This design was run with modified .lib files in place of the original ASAP7 PDK's. Gate delays, capacitances and power were changed (see the excerpt below), so these are not the results of the original ASAP7. The PDK's .lef, .gds and wire RC files are unchanged.

$ cat src/rtl/uart_cmd_parser.sv
// Framed command parser between the UART RX FIFO and game logic: assembles
// SYNC/CMD/LEN/PAYLOAD/CSUM frames and queues a one-byte ACK/NAK into the TX FIFO.
module uart_cmd_parser #(
  parameter logic [7:0] SYNC_BYTE      = 8'hA5,
  parameter int         TIMEOUT_CYCLES = 2_500_000,
  parameter int         ACK_EN         = 1,
  parameter logic [7:0] ACK_BYTE       = 8'h06,
  parameter logic [7:0] NAK_BYTE       = 8'h15
) (
  input  logic        clk,
  input  logic        reset_n,
  input  logic        rx_rdempty,
  output logic        rx_read,
  input  logic [7:0]  rx_readdata,
  input  logic        tx_wrfull,
  output logic        tx_write,
  output logic [7:0]  tx_writedata,
  output logic        cmd_valid,
  output logic [7:0]  cmd_code,
  output logic [2:0]  cmd_len,
  output logic [31:0] cmd_payload,
  output logic        cmd_error,
  output logic [1:0]  err_code
);

  typedef enum logic [2:0] {
    S_IDLE    = 3'd0,
    S_CMD     = 3'd1,
    S_LEN     = 3'd2,
    S_PAYLOAD = 3'd3,
    S_CSUM    = 3'd4
  } state_t;

  localparam logic [1:0]  ERR_LEN  = 2'd1;
  localparam logic [1:0]  ERR_CSUM = 2'd2;
  localparam logic [1:0]  ERR_TO   = 2'd3;
  localparam logic        ACK_ON   = (ACK_EN != 0);
  // cnt_r holds cycles elapsed since the last byte, so firing at TIMEOUT_CYCLES-2
  // puts the registered error strobe exactly TIMEOUT_CYCLES-1 cycles after it.
  localparam logic [31:0] TO_LIMIT = 32'(TIMEOUT_CYCLES - 2);

  function automatic logic [7:0] csum_fold(input logic [7:0] acc, input logic [7:0] b);
    return acc ^ b;
  endfunction

  function automatic logic [31:0] put_byte(input logic [31:0] word, input logic [1:0] idx,
                                           input logic [7:0] b);
    logic [31:0] r;
    r = word;
    case (idx)
      2'd0:    r[7:0]   = b;
      2'd1:    r[15:8]  = b;
      2'd2:    r[23:16] = b;
      2'd3:    r[31:24] = b;
      default: r        = word;
    endcase
    return r;
  endfunction

  state_t      state_r, state_n;
  logic        byte_valid_r;
  logic [7:0]  cmd_r, cmd_n;
  logic [2:0]  len_r, len_n;
  logic [1:0]  idx_r, idx_n;
  logic [31:0] pay_r, pay_n;
  logic [7:0]  csum_r, csum_n;
  logic [31:0] cnt_r;
  logic        pend_r;
  logic [7:0]  pend_data_r;

  logic        good_s;
  logic        bad_s;
  logic [1:0]  bad_code_s;
  logic        resp_s;
  logic [7:0]  resp_byte_s;
  logic        timeout_s;

  // Fetch unit: one pop at a time, the popped byte is valid the following cycle.
  always_ff @(posedge clk or negedge reset_n) begin
    if (!reset_n) begin
      rx_read      <= 1'b0;
      byte_valid_r <= 1'b0;
    end else begin
      rx_read      <= !rx_rdempty && !rx_read;
      byte_valid_r <= rx_read;
    end
  end

  // Frame FSM next-state, field capture and strobe decode.
  always_comb begin
    state_n     = state_r;
    cmd_n       = cmd_r;
    len_n       = len_r;
    idx_n       = idx_r;
    pay_n       = pay_r;
    csum_n      = csum_r;
    good_s      = 1'b0;
    bad_s       = 1'b0;
    bad_code_s  = 2'd0;
    resp_s      = 1'b0;
    resp_byte_s = 8'h00;
    timeout_s   = (state_r != S_IDLE) && !byte_valid_r && (cnt_r >= TO_LIMIT);

    if (byte_valid_r) begin
      case (state_r)
        S_IDLE: begin
          if (rx_readdata == SYNC_BYTE) begin
            state_n = S_CMD;
          end else begin
            state_n = S_IDLE;
          end
        end
        S_CMD: begin
          cmd_n   = rx_readdata;
          csum_n  = rx_readdata;
          state_n = S_LEN;
        end
        S_LEN: begin
          if (rx_readdata > 8'd4) begin
            bad_s       = 1'b1;
            bad_code_s  = ERR_LEN;
            resp_s      = 1'b1;
            resp_byte_s = NAK_BYTE;
            state_n     = S_IDLE;
          end else begin
            len_n   = rx_readdata[2:0];
            csum_n  = csum_fold(csum_r, rx_readdata);
            pay_n   = 32'h0000_0000;
            idx_n   = 2'd0;
            if (rx_readdata == 8'd0) begin
              state_n = S_CSUM;
            end else begin
              state_n = S_PAYLOAD;
            end
          end
        end
        S_PAYLOAD: begin
          pay_n  = put_byte(pay_r, idx_r, rx_readdata);
          csum_n = csum_fold(csum_r, rx_readdata);
          idx_n  = idx_r + 2'd1;
          if ({1'b0, idx_r} == (len_r - 3'd1)) begin
            state_n = S_CSUM;
          end else begin
            state_n = S_PAYLOAD;
          end
        end
        S_CSUM: begin
          resp_s = 1'b1;
          if (rx_readdata == csum_r) begin
            good_s      = 1'b1;
            resp_byte_s = ACK_BYTE;
          end else begin
            bad_s       = 1'b1;
            bad_code_s  = ERR_CSUM;
            resp_byte_s = NAK_BYTE;
          end
          state_n = S_IDLE;
        end
        default: state_n = S_IDLE;
      endcase
    end else if (timeout_s) begin
      bad_s      = 1'b1;
      bad_code_s = ERR_TO;
      state_n    = S_IDLE;
    end else begin
      state_n = state_r;
    end
  end

  // Frame state, working fields and inter-byte timeout counter.
  always_ff @(posedge clk or negedge reset_n) begin
    if (!reset_n) begin
      state_r <= S_IDLE;
      cmd_r   <= 8'h00;
      len_r   <= 3'd0;
      idx_r   <= 2'd0;
      pay_r   <= 32'h0000_0000;
      csum_r  <= 8'h00;
      cnt_r   <= 32'd0;
    end else begin
      state_r <= state_n;
      cmd_r   <= cmd_n;
      len_r   <= len_n;
      idx_r   <= idx_n;
      pay_r   <= pay_n;
      csum_r  <= csum_n;
      if (state_n == S_IDLE) begin
        cnt_r <= 32'd0;
      end else if (byte_valid_r) begin
        cnt_r <= 32'd1;
      end else begin
        cnt_r <= cnt_r + 32'd1;
      end
    end
  end

  // Result strobes and held command/error outputs.
  always_ff @(posedge clk or negedge reset_n) begin
    if (!reset_n) begin
      cmd_valid   <= 1'b0;
      cmd_error   <= 1'b0;
      cmd_code    <= 8'h00;
      cmd_len     <= 3'd0;
      cmd_payload <= 32'h0000_0000;
      err_code    <= 2'd0;
    end else begin
      cmd_valid <= good_s;
      cmd_error <= bad_s;
      if (good_s) begin
        cmd_code    <= cmd_r;
        cmd_len     <= len_r;
        cmd_payload <= pay_r;
      end
      if (bad_s) begin
        err_code <= bad_code_s;
      end
    end
  end

  // One-entry response slot; a fresh response replaces one still waiting on a full FIFO.
  always_ff @(posedge clk or negedge reset_n) begin
    if (!reset_n) begin
      pend_r       <= 1'b0;
      pend_data_r  <= 8'h00;
      tx_write     <= 1'b0;
      tx_writedata <= 8'h00;
    end else begin
      tx_write <= ACK_ON && pend_r && !tx_wrfull;
      if (ACK_ON && pend_r && !tx_wrfull) begin
        tx_writedata <= pend_data_r;
      end
      if (resp_s) begin
        pend_r      <= 1'b1;
        pend_data_r <= resp_byte_s;
      end else if (pend_r && !tx_wrfull) begin
        pend_r <= 1'b0;
      end
    end
  end

endmodule

$ cat config.mk
export PLATFORM = asap7
export DESIGN_NAME = uart_cmd_parser
export DESIGN_NICKNAME = d
export VERILOG_FILES = /design/src/rtl/uart_cmd_parser.sv
export SDC_FILE = /design/constraint.sdc
export NUM_CORES = 1
export LEC_CHECK = 0
export BUFFER_PORTS_ARGS = -buffer_cell BUFx2_ASAP7_75t_R
export CORE_ASPECT_RATIO = 1.25
export CORE_MARGIN = 1
export CORE_UTILIZATION = 35
export CORNER = TC
export DETAILED_ROUTE_END_ITERATION = 8
export SLEW_MARGIN = 10
export SYNTH_ARGS = -nofsm -noshare
export SYNTH_HDL_FRONTEND = slang
export SYNTH_SLANG_ARGS = --single-unit
export TC_NLDM_LIB_FILES = /design/modified/asap7sc7p5t_AO_RVT_TT_nldm_211120.lib /design/modified/asap7sc7p5t_INVBUF_RVT_TT_nldm_220122.lib /design/modified/asap7sc7p5t_OA_RVT_TT_nldm_211120.lib /design/modified/asap7sc7p5t_SIMPLE_RVT_TT_nldm_211120.lib /design/modified/asap7sc7p5t_SEQ_RVT_TT_nldm_220123.lib
$ cat constraint.sdc
# times in ps, capacitances in fF
create_clock -name clk -period 1140 [get_ports clk]
set_input_delay 0 -clock clk [delete_from_list [all_inputs] [get_ports clk]]
set_output_delay 0 -clock clk [all_outputs]
set_load 5 [all_outputs]
$ cat asap7_excerpts/config.mk
# Excerpt of asap7/config.mk
# The design's config.mk overrides what is set with ?=.
export DONT_USE_CELLS          = *x1p*_ASAP7* *xp*_ASAP7*
export DONT_USE_CELLS          += SDF* ICG*
export PLACE_DENSITY ?= 0.60
export MIN_ROUTING_LAYER       ?= M2
export MIN_CLK_ROUTING_LAYER   ?= M4
export MAX_ROUTING_LAYER       ?= M7
$ cat asap7_excerpts/tech.lef
# Excerpt of asap7/lef/asap7_tech_1x_201209.lef
LAYER M1
  TYPE ROUTING ;
  DIRECTION VERTICAL ;
  PITCH 0.036 ;
  WIDTH 0.018 ;
END M1
LAYER M2
  TYPE ROUTING ;
  DIRECTION HORIZONTAL ;
  WIDTH 0.018 ;
  PITCH 0.045 0.036 ;
END M2
LAYER M3
  TYPE ROUTING ;
  DIRECTION VERTICAL ;
  PITCH 0.036 ;
  WIDTH 0.018 ;
END M3
LAYER M4
  TYPE ROUTING ;
  DIRECTION HORIZONTAL ;
  PITCH 0.048 ;
  WIDTH 0.024 ;
END M4
LAYER M5
  TYPE ROUTING ;
  DIRECTION VERTICAL ;
  PITCH 0.048 ;
  WIDTH 0.024 ;
END M5
LAYER M6
  TYPE ROUTING ;
  DIRECTION HORIZONTAL ;
  PITCH 0.064 ;
  WIDTH 0.032 ;
END M6
LAYER M7
  TYPE ROUTING ;
  DIRECTION VERTICAL ;
  PITCH 0.064 ;
  WIDTH 0.032 ;
  TYPE ROUTING ;
  DIRECTION VERTICAL ;
END M7
# Excerpt of asap7/lef/asap7sc7p5t_28_R_1x_220121a.lef
SITE asap7sc7p5t
  CLASS CORE ;
  SIZE 0.054 BY 0.270 ;
END asap7sc7p5t
$ cat asap7_excerpts/setRC.tcl
# Excerpt of asap7/setRC.tcl
# kohm/um and fF/um, for estimates until the routed wires are extracted.
set_layer_rc -layer M2 -resistance 4.62311E-02 -capacitance 1.84542E-01
set_layer_rc -layer M3 -resistance 3.63251E-02 -capacitance 1.53955E-01
set_layer_rc -layer M4 -resistance 2.03083E-02 -capacitance 1.89434E-01
set_layer_rc -layer M5 -resistance 1.93005E-02 -capacitance 1.71593E-01
set_layer_rc -layer M6 -resistance 1.18619E-02 -capacitance 1.76146E-01
set_layer_rc -layer M7 -resistance 1.25311E-02 -capacitance 1.47030E-01
set_wire_rc -signal -resistance 3.23151E-02 -capacitance 1.73323E-01
set_wire_rc -clock -resistance 5.13971E-02 -capacitance 1.44549E-01
$ cat asap7_excerpts/modified/cells.lib
/* modified .lib (not the original values) */
/* Excerpt of the modified library that the flow read. It holds, for a selection of cell families,
   the type with the most instances after synthesis of the first run. Some cells of the worst setup
   path after layout of the first run are included. Some of that path's arcs have their delay table,
   with only the index points near the path's slews and loads. The other tables are samples, cut to
   their first index points. Units and nominal conditions, the same in each file, are given once.
   Other cells, attributes and tables are omitted. */
/* /design/modified/asap7sc7p5t_AO_RVT_TT_nldm_211120.lib (modified) */
library (asap7sc7p5t_AO_RVT_TT_nldm_211120) {
  delay_model : table_lookup;
  capacitive_load_unit (1,ff);
  leakage_power_unit : "1pW";
  time_unit : "1ps";
  voltage_unit : "1V";
  nom_voltage : 0.7;
  lu_table_template (delay_template_7x7_x1) {
    variable_1 : input_net_transition;
    variable_2 : total_output_net_capacitance;
  }
  cell (AO21x1_ASAP7_75t_R) {
    area : 0.08748;
    leakage_power () {
      value : 88.5731;
    }
    pin (Y) {
      direction : output;
      function : "(A1 * A2) + (B)";
      timing () {
        related_pin : "A1";
        timing_sense : positive_unate;
        timing_type : combinational;
        cell_rise (delay_template_7x7_x1) {
          index_1 ("5, 10, 20");
          index_2 ("0.72, 1.44, 2.88");
          values ( \
            "26.4207, 31.6065, 41.0294", \
            "28.1763, 33.3595, 42.7739", \
            "31.4011, 36.5898, 46.0233" \
          );
        }
      }
    }
    pin (A1) {
      direction : input;
      capacitance : 0.750634;
    }
    pin (A2) {
      direction : input;
      capacitance : 0.769527;
    }
    pin (B) {
      direction : input;
      capacitance : 0.770495;
    }
  }
}
/* /design/modified/asap7sc7p5t_INVBUF_RVT_TT_nldm_220122.lib (modified) */
library (asap7sc7p5t_INVBUF_RVT_TT_nldm_211120) {
  lu_table_template (delay_template_7x7_x1) {
    variable_1 : input_net_transition;
    variable_2 : total_output_net_capacitance;
  }
  cell (BUFx2_ASAP7_75t_R) {
    area : 0.0729;
    leakage_power () {
      value : 145.976;
    }
    pin (Y) {
      direction : output;
      function : "A";
    }
    pin (A) {
      direction : input;
      capacitance : 0.619764;
    }
  }
  cell (BUFx3_ASAP7_75t_R) {
    area : 0.08748;
    pin (Y) {
      direction : output;
      function : "A";
      timing () {
        related_pin : "A";
        timing_sense : positive_unate;
        timing_type : combinational;
        cell_fall (delay_template_7x7_x1) {
          index_1 ("80, 160");
          index_2 ("2.88, 5.76, 11.52, 23.04");
          values ( \
            "66.0368, 72.9004, 84.5369, 105.855", \
            "86.3083, 93.7411, 105.827, 127.48" \
          );
        }
      }
    }
    pin (A) {
      direction : input;
      capacitance : 0.730324;
    }
  }
  cell (BUFx6f_ASAP7_75t_R) {
    area : 0.1458;
    pin (Y) {
      direction : output;
      function : "A";
      timing () {
        related_pin : "A";
        timing_sense : positive_unate;
        timing_type : combinational;
        cell_rise (delay_template_7x7_x1) {
          index_1 ("160, 320");
          index_2 ("46.08, 92.16, 184.32");
          values ( \
            "119.855, 171.713, 275.881", \
            "140.718, 192.355, 295.823" \
          );
        }
      }
    }
    pin (A) {
      direction : input;
      capacitance : 1.39533;
    }
  }
  cell (INVx1_ASAP7_75t_R) {
    area : 0.04374;
    leakage_power () {
      value : 62.4137;
    }
    pin (Y) {
      direction : output;
      function : "!A";
      timing () {
        related_pin : "A";
        timing_sense : negative_unate;
        timing_type : combinational;
        cell_rise (delay_template_7x7_x1) {
          index_1 ("5, 10, 20");
          index_2 ("0.72, 1.44, 2.88");
          values ( \
            "12.0184, 17.1238, 27.1014", \
            "15.1369, 20.2117, 30.1244", \
            "20.1722, 26.5674, 36.8264" \
          );
        }
      }
    }
    pin (A) {
      direction : input;
      capacitance : 0.712917;
    }
  }
}
/* /design/modified/asap7sc7p5t_OA_RVT_TT_nldm_211120.lib (modified) */
library (asap7sc7p5t_OA_RVT_TT_nldm_211120) {
  lu_table_template (delay_template_7x7_x1) {
    variable_1 : input_net_transition;
    variable_2 : total_output_net_capacitance;
  }
  power_lut_template (power_template_7x7_x1) {
    variable_1 : input_transition_time;
    variable_2 : total_output_net_capacitance;
  }
  cell (OA21x2_ASAP7_75t_R) {
    area : 0.10206;
    leakage_power () {
      value : 104.915;
    }
    pin (Y) {
      direction : output;
      function : "(A1 * B) + (A2 * B)";
      timing () {
        related_pin : "A2";
        timing_sense : positive_unate;
        timing_type : combinational;
        cell_rise (delay_template_7x7_x1) {
          index_1 ("160, 320");
          index_2 ("1.44, 2.88");
          values ( \
            "69.0875, 74.9638", \
            "87.0284, 93.5845" \
          );
        }
      }
      internal_power () {
        related_pin : "B";
        when : "(!A1 * A2)";
        rise_power (power_template_7x7_x1) {
          index_1 ("5, 10, 20");
          index_2 ("1.44, 2.88, 5.76");
          values ( \
            "0.255732, 0.26809, 0.280628", \
            "0.25028, 0.262265, 0.275124", \
            "0.244119, 0.249667, 0.263633" \
          );
        }
      }
    }
    pin (A1) {
      direction : input;
      capacitance : 0.676714;
    }
    pin (A2) {
      direction : input;
      capacitance : 0.713567;
    }
    pin (B) {
      direction : input;
      capacitance : 0.698638;
    }
  }
}
/* /design/modified/asap7sc7p5t_SIMPLE_RVT_TT_nldm_211120.lib (modified) */
library (asap7sc7p5t_SIMPLE_RVT_TT_nldm_211120) {
  lu_table_template (delay_template_7x7_x1) {
    variable_1 : input_net_transition;
    variable_2 : total_output_net_capacitance;
  }
  power_lut_template (power_template_7x7_x1) {
    variable_1 : input_transition_time;
    variable_2 : total_output_net_capacitance;
  }
  cell (AND2x2_ASAP7_75t_R) {
    area : 0.08748;
    leakage_power () {
      value : 104.85;
    }
    pin (Y) {
      direction : output;
      function : "(A * B)";
      timing () {
        related_pin : "A";
        timing_sense : positive_unate;
        timing_type : combinational;
        cell_rise (delay_template_7x7_x1) {
          index_1 ("5, 10");
          index_2 ("1.44, 2.88");
          values ( \
            "19.2292, 22.775", \
            "20.4278, 23.963" \
          );
        }
      }
    }
    pin (A) {
      direction : input;
      capacitance : 0.570325;
    }
    pin (B) {
      direction : input;
      capacitance : 0.62106;
    }
  }
  cell (NAND2x1_ASAP7_75t_R) {
    area : 0.08748;
    leakage_power () {
      value : 84.849;
    }
    pin (Y) {
      direction : output;
      function : "(!A) + (!B)";
      timing () {
        related_pin : "A";
        timing_sense : negative_unate;
        timing_type : combinational;
        cell_rise (delay_template_7x7_x1) {
          index_1 ("5, 10, 20");
          index_2 ("0.72, 1.44");
          values ( \
            "12.5563, 16.143", \
            "14.6319, 18.3363", \
            "19.0583, 22.6929" \
          );
        }
      }
      internal_power () {
        related_pin : "B";
        rise_power (power_template_7x7_x1) {
          index_1 ("5, 10, 20");
          index_2 ("0.72, 1.44");
          values ( \
            "0.25788, 0.268139", \
            "0.247735, 0.255772", \
            "0.237699, 0.243814" \
          );
        }
      }
    }
    pin (A) {
      direction : input;
      capacitance : 1.0595;
    }
    pin (B) {
      direction : input;
      capacitance : 1.05965;
    }
  }
  cell (NOR2x1_ASAP7_75t_R) {
    area : 0.08748;
    leakage_power () {
      value : 90.2691;
    }
    pin (Y) {
      direction : output;
      function : "(!A * !B)";
      timing () {
        related_pin : "A";
        timing_sense : negative_unate;
        timing_type : combinational;
        cell_rise (delay_template_7x7_x1) {
          index_1 ("80, 160, 320");
          index_2 ("5.76, 11.52, 23.04");
          values ( \
            "68.1838, 101.984, 164.954", \
            "87.0293, 127.659, 195.426", \
            "112.117, 163.43, 246.282" \
          );
        }
      }
    }
    pin (A) {
      direction : input;
      capacitance : 1.04141;
    }
    pin (B) {
      direction : input;
      capacitance : 1.05787;
    }
  }
  cell (OR3x1_ASAP7_75t_R) {
    area : 0.08748;
    leakage_power () {
      value : 69.1505;
    }
    pin (Y) {
      direction : output;
      function : "(A) + (B) + (C)";
      timing () {
        related_pin : "A";
        timing_sense : positive_unate;
        timing_type : combinational;
        cell_fall (delay_template_7x7_x1) {
          index_1 ("40, 80, 160");
          index_2 ("5.76, 11.52");
          values ( \
            "84.785, 114.322", \
            "98.3504, 128.129", \
            "116.804, 147.186" \
          );
        }
      }
    }
    pin (A) {
      direction : input;
      capacitance : 0.561934;
    }
    pin (B) {
      direction : input;
      capacitance : 0.525409;
    }
    pin (C) {
      direction : input;
      capacitance : 0.525681;
    }
  }
  cell (TIEHIx1_ASAP7_75t_R) {
    area : 0.04374;
    leakage_power () {
      value : 0.911906;
    }
    pin (H) {
      direction : output;
      function : "1";
    }
  }
  cell (XNOR2x2_ASAP7_75t_R) {
    area : 0.16038;
    leakage_power () {
      value : 144.288;
    }
    pin (Y) {
      direction : output;
      function : "(A * B) + (!A * !B)";
      timing () {
        related_pin : "A";
        timing_sense : positive_unate;
        timing_type : combinational;
        when : "B";
        cell_rise (delay_template_7x7_x1) {
          index_1 ("5, 10");
          index_2 ("1.44, 2.88, 5.76");
          values ( \
            "22.791, 26.6373, 33.2426", \
            "23.9926, 27.8385, 34.4451" \
          );
        }
      }
    }
    pin (A) {
      direction : input;
      capacitance : 1.31308;
    }
    pin (B) {
      direction : input;
      capacitance : 1.26947;
    }
  }
}
/* /design/modified/asap7sc7p5t_SEQ_RVT_TT_nldm_220123.lib (modified) */
library (asap7sc7p5t_SEQ_RVT_TT_nldm_220123) {
  lu_table_template (delay_template_7x7) {
    variable_1 : input_net_transition;
    variable_2 : total_output_net_capacitance;
  }
  power_lut_template (passive_power_template_7x1) {
    variable_1 : input_transition_time;
  }
  cell (DFFASRHQNx1_ASAP7_75t_R) {
    area : 0.37908;
    leakage_power () {
      value : 375.122;
    }
    pin (QN) {
      direction : output;
      function : "IQN";
      timing () {
        related_pin : "CLK";
        timing_sense : non_unate;
        timing_type : rising_edge;
        cell_fall (delay_template_7x7) {
          index_1 ("20, 40, 80");
          index_2 ("11.52, 23.04");
          values ( \
            "120.242, 163.669", \
            "126.612, 170.005", \
            "135.827, 179.231" \
          );
        }
      }
    }
    pin (CLK) {
      direction : input;
      capacitance : 0.611027;
      internal_power () {
        when : "(!D * !RESETN * !SETN * !QN)";
        rise_power (passive_power_template_7x1) {
          index_1 ("5, 10");
          values ( \
            "0.312406, 0.309006" \
          );
        }
      }
    }
    pin (D) {
      direction : input;
      capacitance : 0.741416;
    }
    pin (RESETN) {
      direction : input;
      capacitance : 0.976523;
    }
    pin (SETN) {
      direction : input;
      capacitance : 1.42487;
    }
    ff (IQN,IQNN) {
      clear : "!SETN";
      clocked_on : "CLK";
      next_state : "!D";
      preset : "!RESETN";
    }
  }
}
(results with the modified .lib)
-- Use of the excerpt's cells after synthesis of the first run
- instances and area (cell type ; number ; area (um^2)):
    DFFASRHQNx1 ; 135 ; 51.176
    INVx1 ; 84 ; 3.674
    OA21x2 ; 72 ; 7.348
    NAND2x1 ; 72 ; 6.299
    AO21x1 ; 50 ; 4.374
    NOR2x1 ; 35 ; 3.062
    OR3x1 ; 30 ; 2.624
    BUFx2 ; 24 ; 1.750
    AND2x2 ; 17 ; 1.487
    BUFx3 ; 15 ; 1.312
    XNOR2x2 ; 11 ; 1.764
    BUFx6f ; 3 ; 0.437
    TIEHIx1 ; 1 ; 0.044
    types not in the excerpt (19) ; 97 ; 11.300
    total ; 646 ; 96.651

-- Slew, load and delay along the final worst setup path of the first run
Loads are pin plus wire capacitance. Wire resistance can move a delay away from a plain table lookup.
- path kind: register to register
- clock arrival at the launching flip-flop: 164.0 ps
- arc by arc (cell type ; pins ; transitions ; wire delay to the input (ps) ; input slew (ps) ; output load (fF) ; arc delay (ps)):
    DFFASRHQNx1 ; CLK to QN ; rise to fall ; 0.0 ; 33.4 ; 13.25 ; 129.4
    BUFx3 ; A to Y ; fall to fall ; 2.4 ; 122.9 ; 9.33 ; 90.9
    OR3x1 ; A to Y ; fall to fall ; 1.4 ; 50.0 ; 7.29 ; 95.4
    NOR2x1 ; A to Y ; fall to rise ; 1.3 ; 89.9 ; 18.80 ; 143.1
    BUFx6f ; A to Y ; rise to rise ; 5.1 ; 254.1 ; 65.26 ; 128.5
    OA21x2 ; A2 to Y ; rise to rise ; 49.7 ; 243.0 ; 0.88 ; 76.0
- data arrival time: 887.4 ps
- data required time: 1279.2 ps
- setup slack: 391.8 ps

(results with the modified .lib)
==> run metrics, run 1 <==
status=complete, no violations; Max-Cap Viols=0; FF-to-FF path depth=5; Setup crit start kind=flip-flop; CTS buffer count=17; Routed Antenna Nets=0; clock tree buffer depth=2; actual slew at the worst max-slew pin=between 200 and 300 ps; Reg clk slew, reported paths=33 ps; Post-Synthesis Cells=646; reg-to-reg endpoint=cmd_code[3]$_DFFE_PN0P_; Die Footprint=347 sq um; most frequent cells in the layout=135 x DFFASRHQNx1, 135 x TIEHIx1, 109 x BUFx2, 84 x INVx1; M4 wire len=around 110 um; Setup Skew=10.8 ps; Sink Count=approximately 140; Nets=between 800 and 900; synthesis-to-layout area growth=21.2%; Switching Share=between 20 and 30%; worst vdd ir=1.47 mV; hold buffers post-CTS=47; Syn. warnings=1; initial DRC count=151; clock network latency to the later pin of the worst-skew pair=165 ps; CTS tree=done; Cell Area, Synth=96.7 sq um; Netlist cell types=32; sequential power share=35.9%; root buffer cell=BUFx4; # rows=68; Arr. time, crit path=887 ps; Final min period=between 700 and 800 ps; H-tree Lvls=4; crit path launch=byte_valid_r$_DFF_PN0_; Pleak=roughly 84 nW; placer congestion estimate=0.539; Fillers=1,407; Setup CP Type=flip-flop to flip-flop; share of synthesized registers carrying an async set or reset=between 90% and 100%; vias in the first global route=5,835; dpl hpwl=1180 um; I/O pin count=69; Fmax=1340 MHz; Worst Path Required=1279 ps; Residual DRC=0; Final Hold Vio Count=0; DR WL M3=960 um; setup violators final=0; Die Ht=20.6 um; r2r setup slk=392 ps; First-pass DRT Iterations=4; multi-input logic area=roughly 38 sq um; Post-Route Setup TNS=0 ps; Sequential cell area=51.2 sq um; Avg Inst Size Synth=0.150 sq um; Worst setup EP type=flip-flop; clock network fraction of total power=47.6%; Period Utilization, post-route=65.6%; Switching Power=0.116 mW; WL M2=slightly below 700 um; PD cells=3650 nW/um^2; Most used DFF post-synth=DFFASRHQNx1; crit path capture=cmd_code[3]$_DFFE_PN0P_; unrepaired setup endpoints after global routing=false; combinational share of power=approximately 17%; Die Width=16.9 um; largest net degree at the start of global routing=79; Post-Place Cells=between 900 and 1,000; worst hold path class=input port to async pin; Post-Route WL=~1800 um; layout cell share with drive strength beyond 1=33.0%; sequential area share after synthesis=a little over half; max_slew headroom=20.6%; ANT cells=0; Non-Filler Instances=around 1,000; Int Power=0.311 mW; Avg Vias per Cell=approximately 6.2; vias post-DR=about 6,400; core area=272 sq um; Seq cells post-synth=135; first-pass GRT wire length=2920 um; Initial Utilization=35.6%; Post-CTS Setup Bufs=0; Total GRT Usage=6.52%; # port buffers=64; Critical Path Fanout Max=66; worst r2r src=byte_valid_r$_DFF_PN0_; wire per inst=roughly 1.8 um; GRT overflow=0; worst hold margin=0.0417 ps; Slew Limit Fails=0
## registers in the layout, summed over array words and instances (netlist names), 8 cells and up
signal,flops
cmd_r,8
cmd_payload,32
cmd_code,8
cnt_r,22
csum_r,8
pay_r,32
## cells by family (layout without fill, tap and decap cells)
family,count (synthesis),count (layout),synth area share (%)
xor gates and xnor gates,20,20,3.32
DFF,135,135,52.9
buffers and inverters,127,231,7.54
and+or+nand+nor,192,192,18.0
other,2,139,0.0905
AOI/OAI and AO/OA,170,170,18.1
## metrics by stage
| step | cell area [sq um] | utilization [%] | power [mW] | setup WS (ps) |
|---|---|---|---|---|
| floorplan | 103 | - | 0.211 | 579 |
| global route | 117 | 43.1 | 0.438 | 374 |
| finish | 117 | 43.1 | 0.428 | 392 |
| global placement | 108 | 39.8 | 0.220 | 424 |
| CTS | 117 | 43.1 | 0.430 | 407 |
| detailed placement | 108 | 39.8 | 0.220 | 413 |
## synth_stat cells (2+ instances only)
master,number,share of area [%]
AND2x2,17,1.5
AND3x1,8,0.72
AND4x1,4,0.42
AND5x1,4,0.48
AO21x1,50,4.5
AOI21x1,3,0.36
BUFx2,24,1.8
BUFx3,15,1.4
BUFx6f,3,0.45
DFFASRHQNx1,135,53
INVx1,84,3.8
NAND2x1,72,6.5
NOR2x1,35,3.2
OA211x2,26,3.1
OA21x2,72,7.6
OAI21x1,15,1.8
OR2x2,6,0.54
OR3x1,30,2.7
OR3x2,2,0.21
OR4x1,5,0.53
OR5x1,7,0.84
XNOR2x2,11,1.8
XOR2x2,9,1.5
## power groups by stage
stage / clock, mW / sequential, mW / combinational (mW)
6_report: 0.203 / 0.153 / 0.0707
3_5_place_dp: 0 / 0.158 / 0.0628
3_3_place_gp: 0 / 0.158 / 0.0625
5_1_grt: 0.210 / 0.155 / 0.0734
4_1_cts: 0.205 / 0.154 / 0.0705
2_1_floorplan: 0 / 0.155 / 0.0561
## worst max-delay path: stages (launching register included)
cell	delay (ps)
DFFASRHQNx1	129
BUFx3	91
OR3x1	95
NOR2x1	143
BUFx6f	129
OA21x2	76
## area by class of cell
cell class | instances | area share, %
sequential | 135 | 43.7
multi-input combinational | 382 | 32.5
timing repair buffer | 115 | 7.48
tie | 139 | 5.19
clock buffer | 23 | 3.47
tap | 136 | 3.39
inverter | 84 | 3.14
clock inverter | 9 | 1.12
## layer usage
| layer | up-vias | GRT usage, % | share of wire (%) |
|---|---|---|---|
| M7 | - | 0 | 0 |
| M6 | 0 | 0 | 0 |
| M5 | 2 | 2.11 | 3.1 |
| M4 | 59 | 1.92 | 6.0 |
| M3 | 246 | 13.7 | 53 |
| M2 | 3642 | 14.0 | 38 |
| M1 | 2433 | - | - |
## how the worst min path moves through the flow
stage and end:
6_report cmd_len[1]$_DFFE_PN0P_, 2_1_floorplan byte_valid_r$_DFF_PN0_, 3_5_place_dp rx_read$_DFF_PN0_, 5_1_grt cmd_len[0]$_DFFE_PN0P_, 4_1_cts cmd_len[0]$_DFFE_PN0P_, 3_3_place_gp rx_read$_DFF_PN0_
(Power assumes the default switching activity.)
==> inputs of run 2 (changes only) <==
clock period = 690 ps   (was 1140 ps; I/O delays follow)
(results with the modified .lib)
==> run 2 against run 1 <==
- clock skew decreased by 0.56 ps
- wire length decreased by 0.28%
- fmax increased by 26%
- setup slack got worse by 300 ps
- register-to-register slack got worse by 300 ps
- first-iteration DRC count decreased by 16%
- utilization increased by 0.070 points
- power increased by 62%
- critical path type unchanged
- largest power group unchanged
==> run metrics, run 2 (synthesis results as in run 1) <==
status=complete, no violations; first-pass GRT wire length=2930 um; worst vdd ir=about 2.3 mV; Final min period=594 ps; Pleak=84.8 nW; vias post-DR=6,376; First-pass DRT Iterations=4; largest net degree at the start of global routing=85; Avg Vias per Cell=around 6.2; worst hold path class=input port to flip-flop; Setup crit start kind=flip-flop; wire per inst=1.76 um; PD cells=5910 nW/um^2; crit path capture=cnt_r[20]$_DFF_PN0_; r2r setup slk=slightly below 100 ps; Worst setup EP type=flip-flop; top flop regs=cmd_payload x32, pay_r x32, cnt_r x22; multi-input logic area=between 30 and 40 sq um; setup violators final=0; Post-Place Cells=946; reg-to-reg endpoint=cnt_r[20]$_DFF_PN0_; ANT cells=0; Sequential cell area=between 50 and 60 sq um; Setup CP Type=flip-flop to flip-flop; Nets=891; synthesis-to-layout area growth=21.4%; # port buffers=64; most frequent cells in the layout=135 x DFFASRHQNx1, 135 x TIEHIx1, 115 x BUFx2, 84 x INVx1; placer congestion estimate=~0.54; CTS buffer count=17; Routed Antenna Nets=0; Total GRT Usage=6.52%; layout cell share with drive strength beyond 1=33.3%; dpl hpwl=1180 um; Post-Route Setup TNS=0 ps; crit path launch=cnt_r[1]$_DFF_PN0_; worst hold margin=16.9 ps; clock tree buffer depth=2; Max-Cap Viols=0; vias in the first global route=5,871; Die Footprint=about 350 sq um; Worst Path Required=825 ps; Fillers=roughly 1,400; GRT overflow=0; max_slew headroom=23.9%; Initial Utilization=35.6%; Die Ht=between 20 and 25 um; FF-to-FF path depth=6; root buffer cell=BUFx4; # rows=68; H-tree Lvls=4; Die Width=~17 um; Setup Skew=10.2 ps; Slew Limit Fails=0; Arr. time, crit path=729 ps; Reg clk slew, reported paths=30 ps; Period Utilization, post-route=86.1%; Sink Count=135; unrepaired setup endpoints after global routing=false; Final Hold Vio Count=0; I/O pin count=69; worst r2r src=cnt_r[1]$_DFF_PN0_; Residual DRC=0; initial DRC count=127; Critical Path Fanout Max=9; CTS tree=done; actual slew at the worst max-slew pin=244 ps; Fmax=approximately 1700 MHz; core area=272 sq um; clock network latency to the later pin of the worst-skew pair=163 ps; Hold Crit Depth=5; Non-Filler Instances=1,027; Post-Route WL=1810 um
## run 2: worst min-delay path by stage
stage | startpoint | to | slack (ps)
2_1_floorplan | reset_n | byte_valid_r$_DFF_PN0_ | -24
3_3_place_gp | rx_rdempty | rx_read$_DFF_PN0_ | 30
3_5_place_dp | rx_rdempty | rx_read$_DFF_PN0_ | 30
4_1_cts | rx_readdata[1] | len_r[1]$_DFFE_PN0P_ | 8
5_1_grt | rx_readdata[1] | len_r[1]$_DFFE_PN0P_ | 10
6_report | rx_readdata[2] | len_r[2]$_DFFE_PN0P_ | 17
## run 2: final cells by class
type                            instances  area share, %
Inverter                               84           3.13
Timing Repair Buffer                  120           8.05
Tap cell                              136           3.38
Clock buffer                           24           3.45
Sequential cell                       135           43.6
Tie cell                              139           5.18
Clock inverter                          7          0.708
Multi-Input combinational cell        382           32.5
## run 2: repair_timing
item | 4_1_cts | 5_1_grt
hold endpoints to repair | 195 | 0
hold buffers | 50 | 0
setup buffers | 0 | 0
## run 2: metal layers
| metal | GRT usage [%] | vias to the layer above | wire (um) |
|---|---|---|---|
| M7 | 0 | - | 0 |
| M6 | 0 | 0 | 0 |
| M5 | 2.52 | 0 | 73 |
| M4 | 1.75 | 64 | 115 |
| M3 | 13.5 | 246 | 946 |
| M2 | 14.1 | 3624 | 672 |
| M1 | - | 2442 | - |
## run 2: through the flow
stage / power [mW] / cell area (sq um) / worst slack, ps / util (%)
5_1_grt: 0.711 / 117 / 78.5 / 43.2
3_5_place_dp: 0.364 / 109 / 102 / 40.0
6_report: 0.693 / 117 / 96.0 / 43.2
2_1_floorplan: 0.348 / 103 / 129 / -
3_3_place_gp: 0.363 / 109 / 106 / 40.0
4_1_cts: 0.697 / 117 / 94.5 / 43.2
## run 2: power breakdown
group          switching, mW  total (mW)  internal (mW)  leakage, nW
registers             0.0245       0.253          0.229         27.7
clock network          0.112       0.322          0.209         7.08
logic                 0.0472       0.118         0.0713         50.0
## run 2: critical path, cell delays in order, from the launching register on
cell and delay (ps):
DFFASRHQNx1 92, OR5x1 112, OR4x1 117, OR3x2 94, OR3x2 71, XOR2x2 40, OA211x2 39
==> inputs of run 3 (changes only) <==
ABC_AREA = 1   (was not set)
BUFFER_PORTS_ARGS = -buffer_cell BUFx4_ASAP7_75t_R   (was -buffer_cell BUFx2_ASAP7_75t_R)
(results with the modified .lib)
==> run 3 against run 2 <==
- worst hold slack better by 3.5 ps
- clock power up 2%
- highest routed layer unchanged
- power up 11%
==> run metrics, run 3 <==
status=complete, no violations; sequential area share after synthesis=between 50% and 60%; max_slew headroom=22.1%; worst hold margin=just over 20 ps; worst r2r src=csum_r[0]$_DFFE_PN0P_; GRT overflow=0; combinational share of power=between 20% and 30%; First-pass DRT Iterations=4; layout cell share with drive strength beyond 1=29.7%; Routed Antenna Nets=0; CTS tree=done; Seq cells post-synth=135; worst vdd ir=about 2.2 mV; Fmax=about 1700 MHz; Die Footprint=356 sq um; Post-Route WL=1810 um; Sink Count=between 100 and 150; setup violators final=0; Avg Vias per Cell=5.79; largest net degree at the start of global routing=72; Die Ht=20.9 um; sequential power share=35.4%; FF-to-FF path depth=9; Cell Area, Synth=99.6 sq um; initial DRC count=187; Max-Cap Viols=0; dpl hpwl=1250 um; placed cell area=113 sq um; Critical Path Fanout Max=38; Die Width=between 15 and 20 um; Post-Synthesis Cells=696; Core Util, Final=43.8%; clock network latency to the later pin of the worst-skew pair=168 ps; Arr. time, crit path=717 ps; most frequent cells in the layout=135 x DFFASRHQNx1, 135 x TIEHIx1, 108 x INVx1, 95 x NOR2x1, 81 x AO21x1; Post-synth top cells=135 x DFFASRHQNx1, 108 x INVx1, 95 x NOR2x1, 81 x AO21x1, 58 x AND3x1; Period Utilization, post-route=84.0%; synthesis-to-layout area growth=22.9%; Int Power=between 0.5 and 0.6 mW; most common cell in the synthesized netlist=DFFASRHQNx1; top cells by area, synth=DFFASRHQNx1 51%, NOR2x1 8.3%, AO21x1 7.1%, AND3x1 5.1%, AND2x2 5.0%; Setup crit start kind=flip-flop; vias post-DR=6,345; largest family of logic cells by synthesized area=simple AND/OR/NAND/NOR gates; DR WL M3=950 um; share of the synthesized area in the top cell type=51.4%; Setup Skew=14.0 ps; Switching Power=0.223 mW; Hold Crit Depth=7; Slew Limit Fails=0; Final Hold Vio Count=0; Most used DFF post-synth=DFFASRHQNx1; unrepaired setup endpoints after global routing=false; core area=approximately 280 sq um; Final min period=579 ps; post-synth top area cell=DFFASRHQNx1; M4 wire len=roughly 100 um; share of synthesized registers carrying an async set or reset=100%; Hold Path Sink=rx_read$_DFF_PN0_; Switching Share=slightly below 30%; vias in the first global route=5,937; hold buffers post-CTS=between 50 and 60; Residual DRC=0; PD cells=approximately 6300 nW/um^2; Initial Utilization=35.6%; Total GRT Usage=6.45%; placer congestion estimate=roughly 0.52; Post-Route Setup TNS=0 ps; Hold Crit Start=rx_rdempty; Avg Inst Size Synth=0.143 sq um; clock network fraction of total power=42.5%; ANT cells=0; r2r setup slk=111 ps; worst hold path class=input port to flip-flop; Worst setup EP type=flip-flop; WL M2=roughly 700 um; clock tree buffer depth=2; XOR/XNOR Fraction of Synth Area=3.38%; H-tree Lvls=4; root buffer cell=BUFx4; Fillers=1,444; simple-gate area share of the yosys netlist=24.1%; Netlist cell types=30; Worst Path Required=828 ps; Syn. warnings=1; final instance area=~120 sq um; Setup CP Type=flip-flop to flip-flop; post-synthesis adder-cell area fraction=0%; Nets=between 900 and 1,000; actual slew at the worst max-slew pin=approximately 250 ps; Compound-Gate Fraction of Synth Area=12.3%; wire per inst=around 1.7 um; Post-CTS Setup Bufs=0; power consumption=between 0.7 and 0.8 mW; # rows=69; # port buffers=64; Reg clk slew, reported paths=between 30 and 40 ps; reg-to-reg endpoint=cmd_payload[27]$_DFFE_PN0P_; CTS buffer count=17; first-pass GRT wire length=2930 um; Pleak=around 95 nW; top flop regs=cmd_payload x32, pay_r x32, cnt_r x22; I/O pin count=between 60 and 70
-- run 3: layer usage --
metal	global-route usage, %	vias to the layer above	part of all wire (%)
M7	0	-	0
M6	0	0	0
M5	2.17	0	3.4
M4	1.89	56	5.6
M3	13.5	240	52
M2	13.9	3520	38
M1	-	2529	-
-- run 3: cell type report --
cell class              count  area [sq um]  area share, %
multi-input cells         416          39.6           32.4
flip-flops and latches    135          51.2           41.8
inverters                 112          5.00           4.09
repair buffers            123          11.2           9.19
tie cells                 139          6.08           4.97
well taps                 138          4.02           3.29
clock inverters            13          1.69           1.38
clock buffers              19          3.56           2.91
-- run 3: stage by stage --
stage               instances  worst slack (ps)
floorplan                 833               246
global placement         1012               129
detailed placement       1012               123
CTS                      1095               118
global route             1095              95.6
finish                   1095               111
-- run 3: logic make-up (layout without fill, tap and decap cells) --
| logic type | Yosys count | count (layout) |
|---|---|---|
| other cells | 2 | 139 |
| flops | 135 | 135 |
| xor+xnor | 21 | 21 |
| simple gates | 265 | 265 |
| compound gates | 130 | 130 |
| buf+inv | 143 | 267 |
-- run 3: worst max-delay path, cell delays in order, from the launching register on --
cell and delay [ps]:
DFFASRHQNx1 83, XOR2x2 42, INVx1 18, OR4x1 71, NOR2x1 79, AND2x4 43, INVx5 46, BUFx3 87
NOR2x1 22, AO21x2 33
-- run 3: how the worst max path moves through the flow --
| stage | from | to | slack [ps] | cells after the start |
|---|---|---|---|---|
| after floorplan | state_r[1]$_DFF_PN0_ | cnt_r[10]$_DFF_PN0_ | 246 | 12 |
| after global placement | csum_r[4]$_DFFE_PN0P_ | cmd_payload[13]$_DFFE_PN0P_ | 129 | 9 |
| after detailed placement | csum_r[0]$_DFFE_PN0P_ | cmd_payload[18]$_DFFE_PN0P_ | 123 | 9 |
| after CTS | csum_r[0]$_DFFE_PN0P_ | cmd_payload[18]$_DFFE_PN0P_ | 118 | 9 |
| after global routing | csum_r[0]$_DFFE_PN0P_ | cmd_payload[27]$_DFFE_PN0P_ | 96 | 9 |
| final | csum_r[0]$_DFFE_PN0P_ | cmd_payload[27]$_DFFE_PN0P_ | 111 | 9 |
-- run 3: power groups by stage --
stage | clock network, mW | registers [mW] | logic (mW)
final | 0.328 | 0.274 | 0.171
after global routing | 0.340 | 0.276 | 0.177
after CTS | 0.331 | 0.274 | 0.171
after detailed placement | 0 | 0.281 | 0.159
after global placement | 0 | 0.281 | 0.159
after floorplan | 0 | 0.277 | 0.134
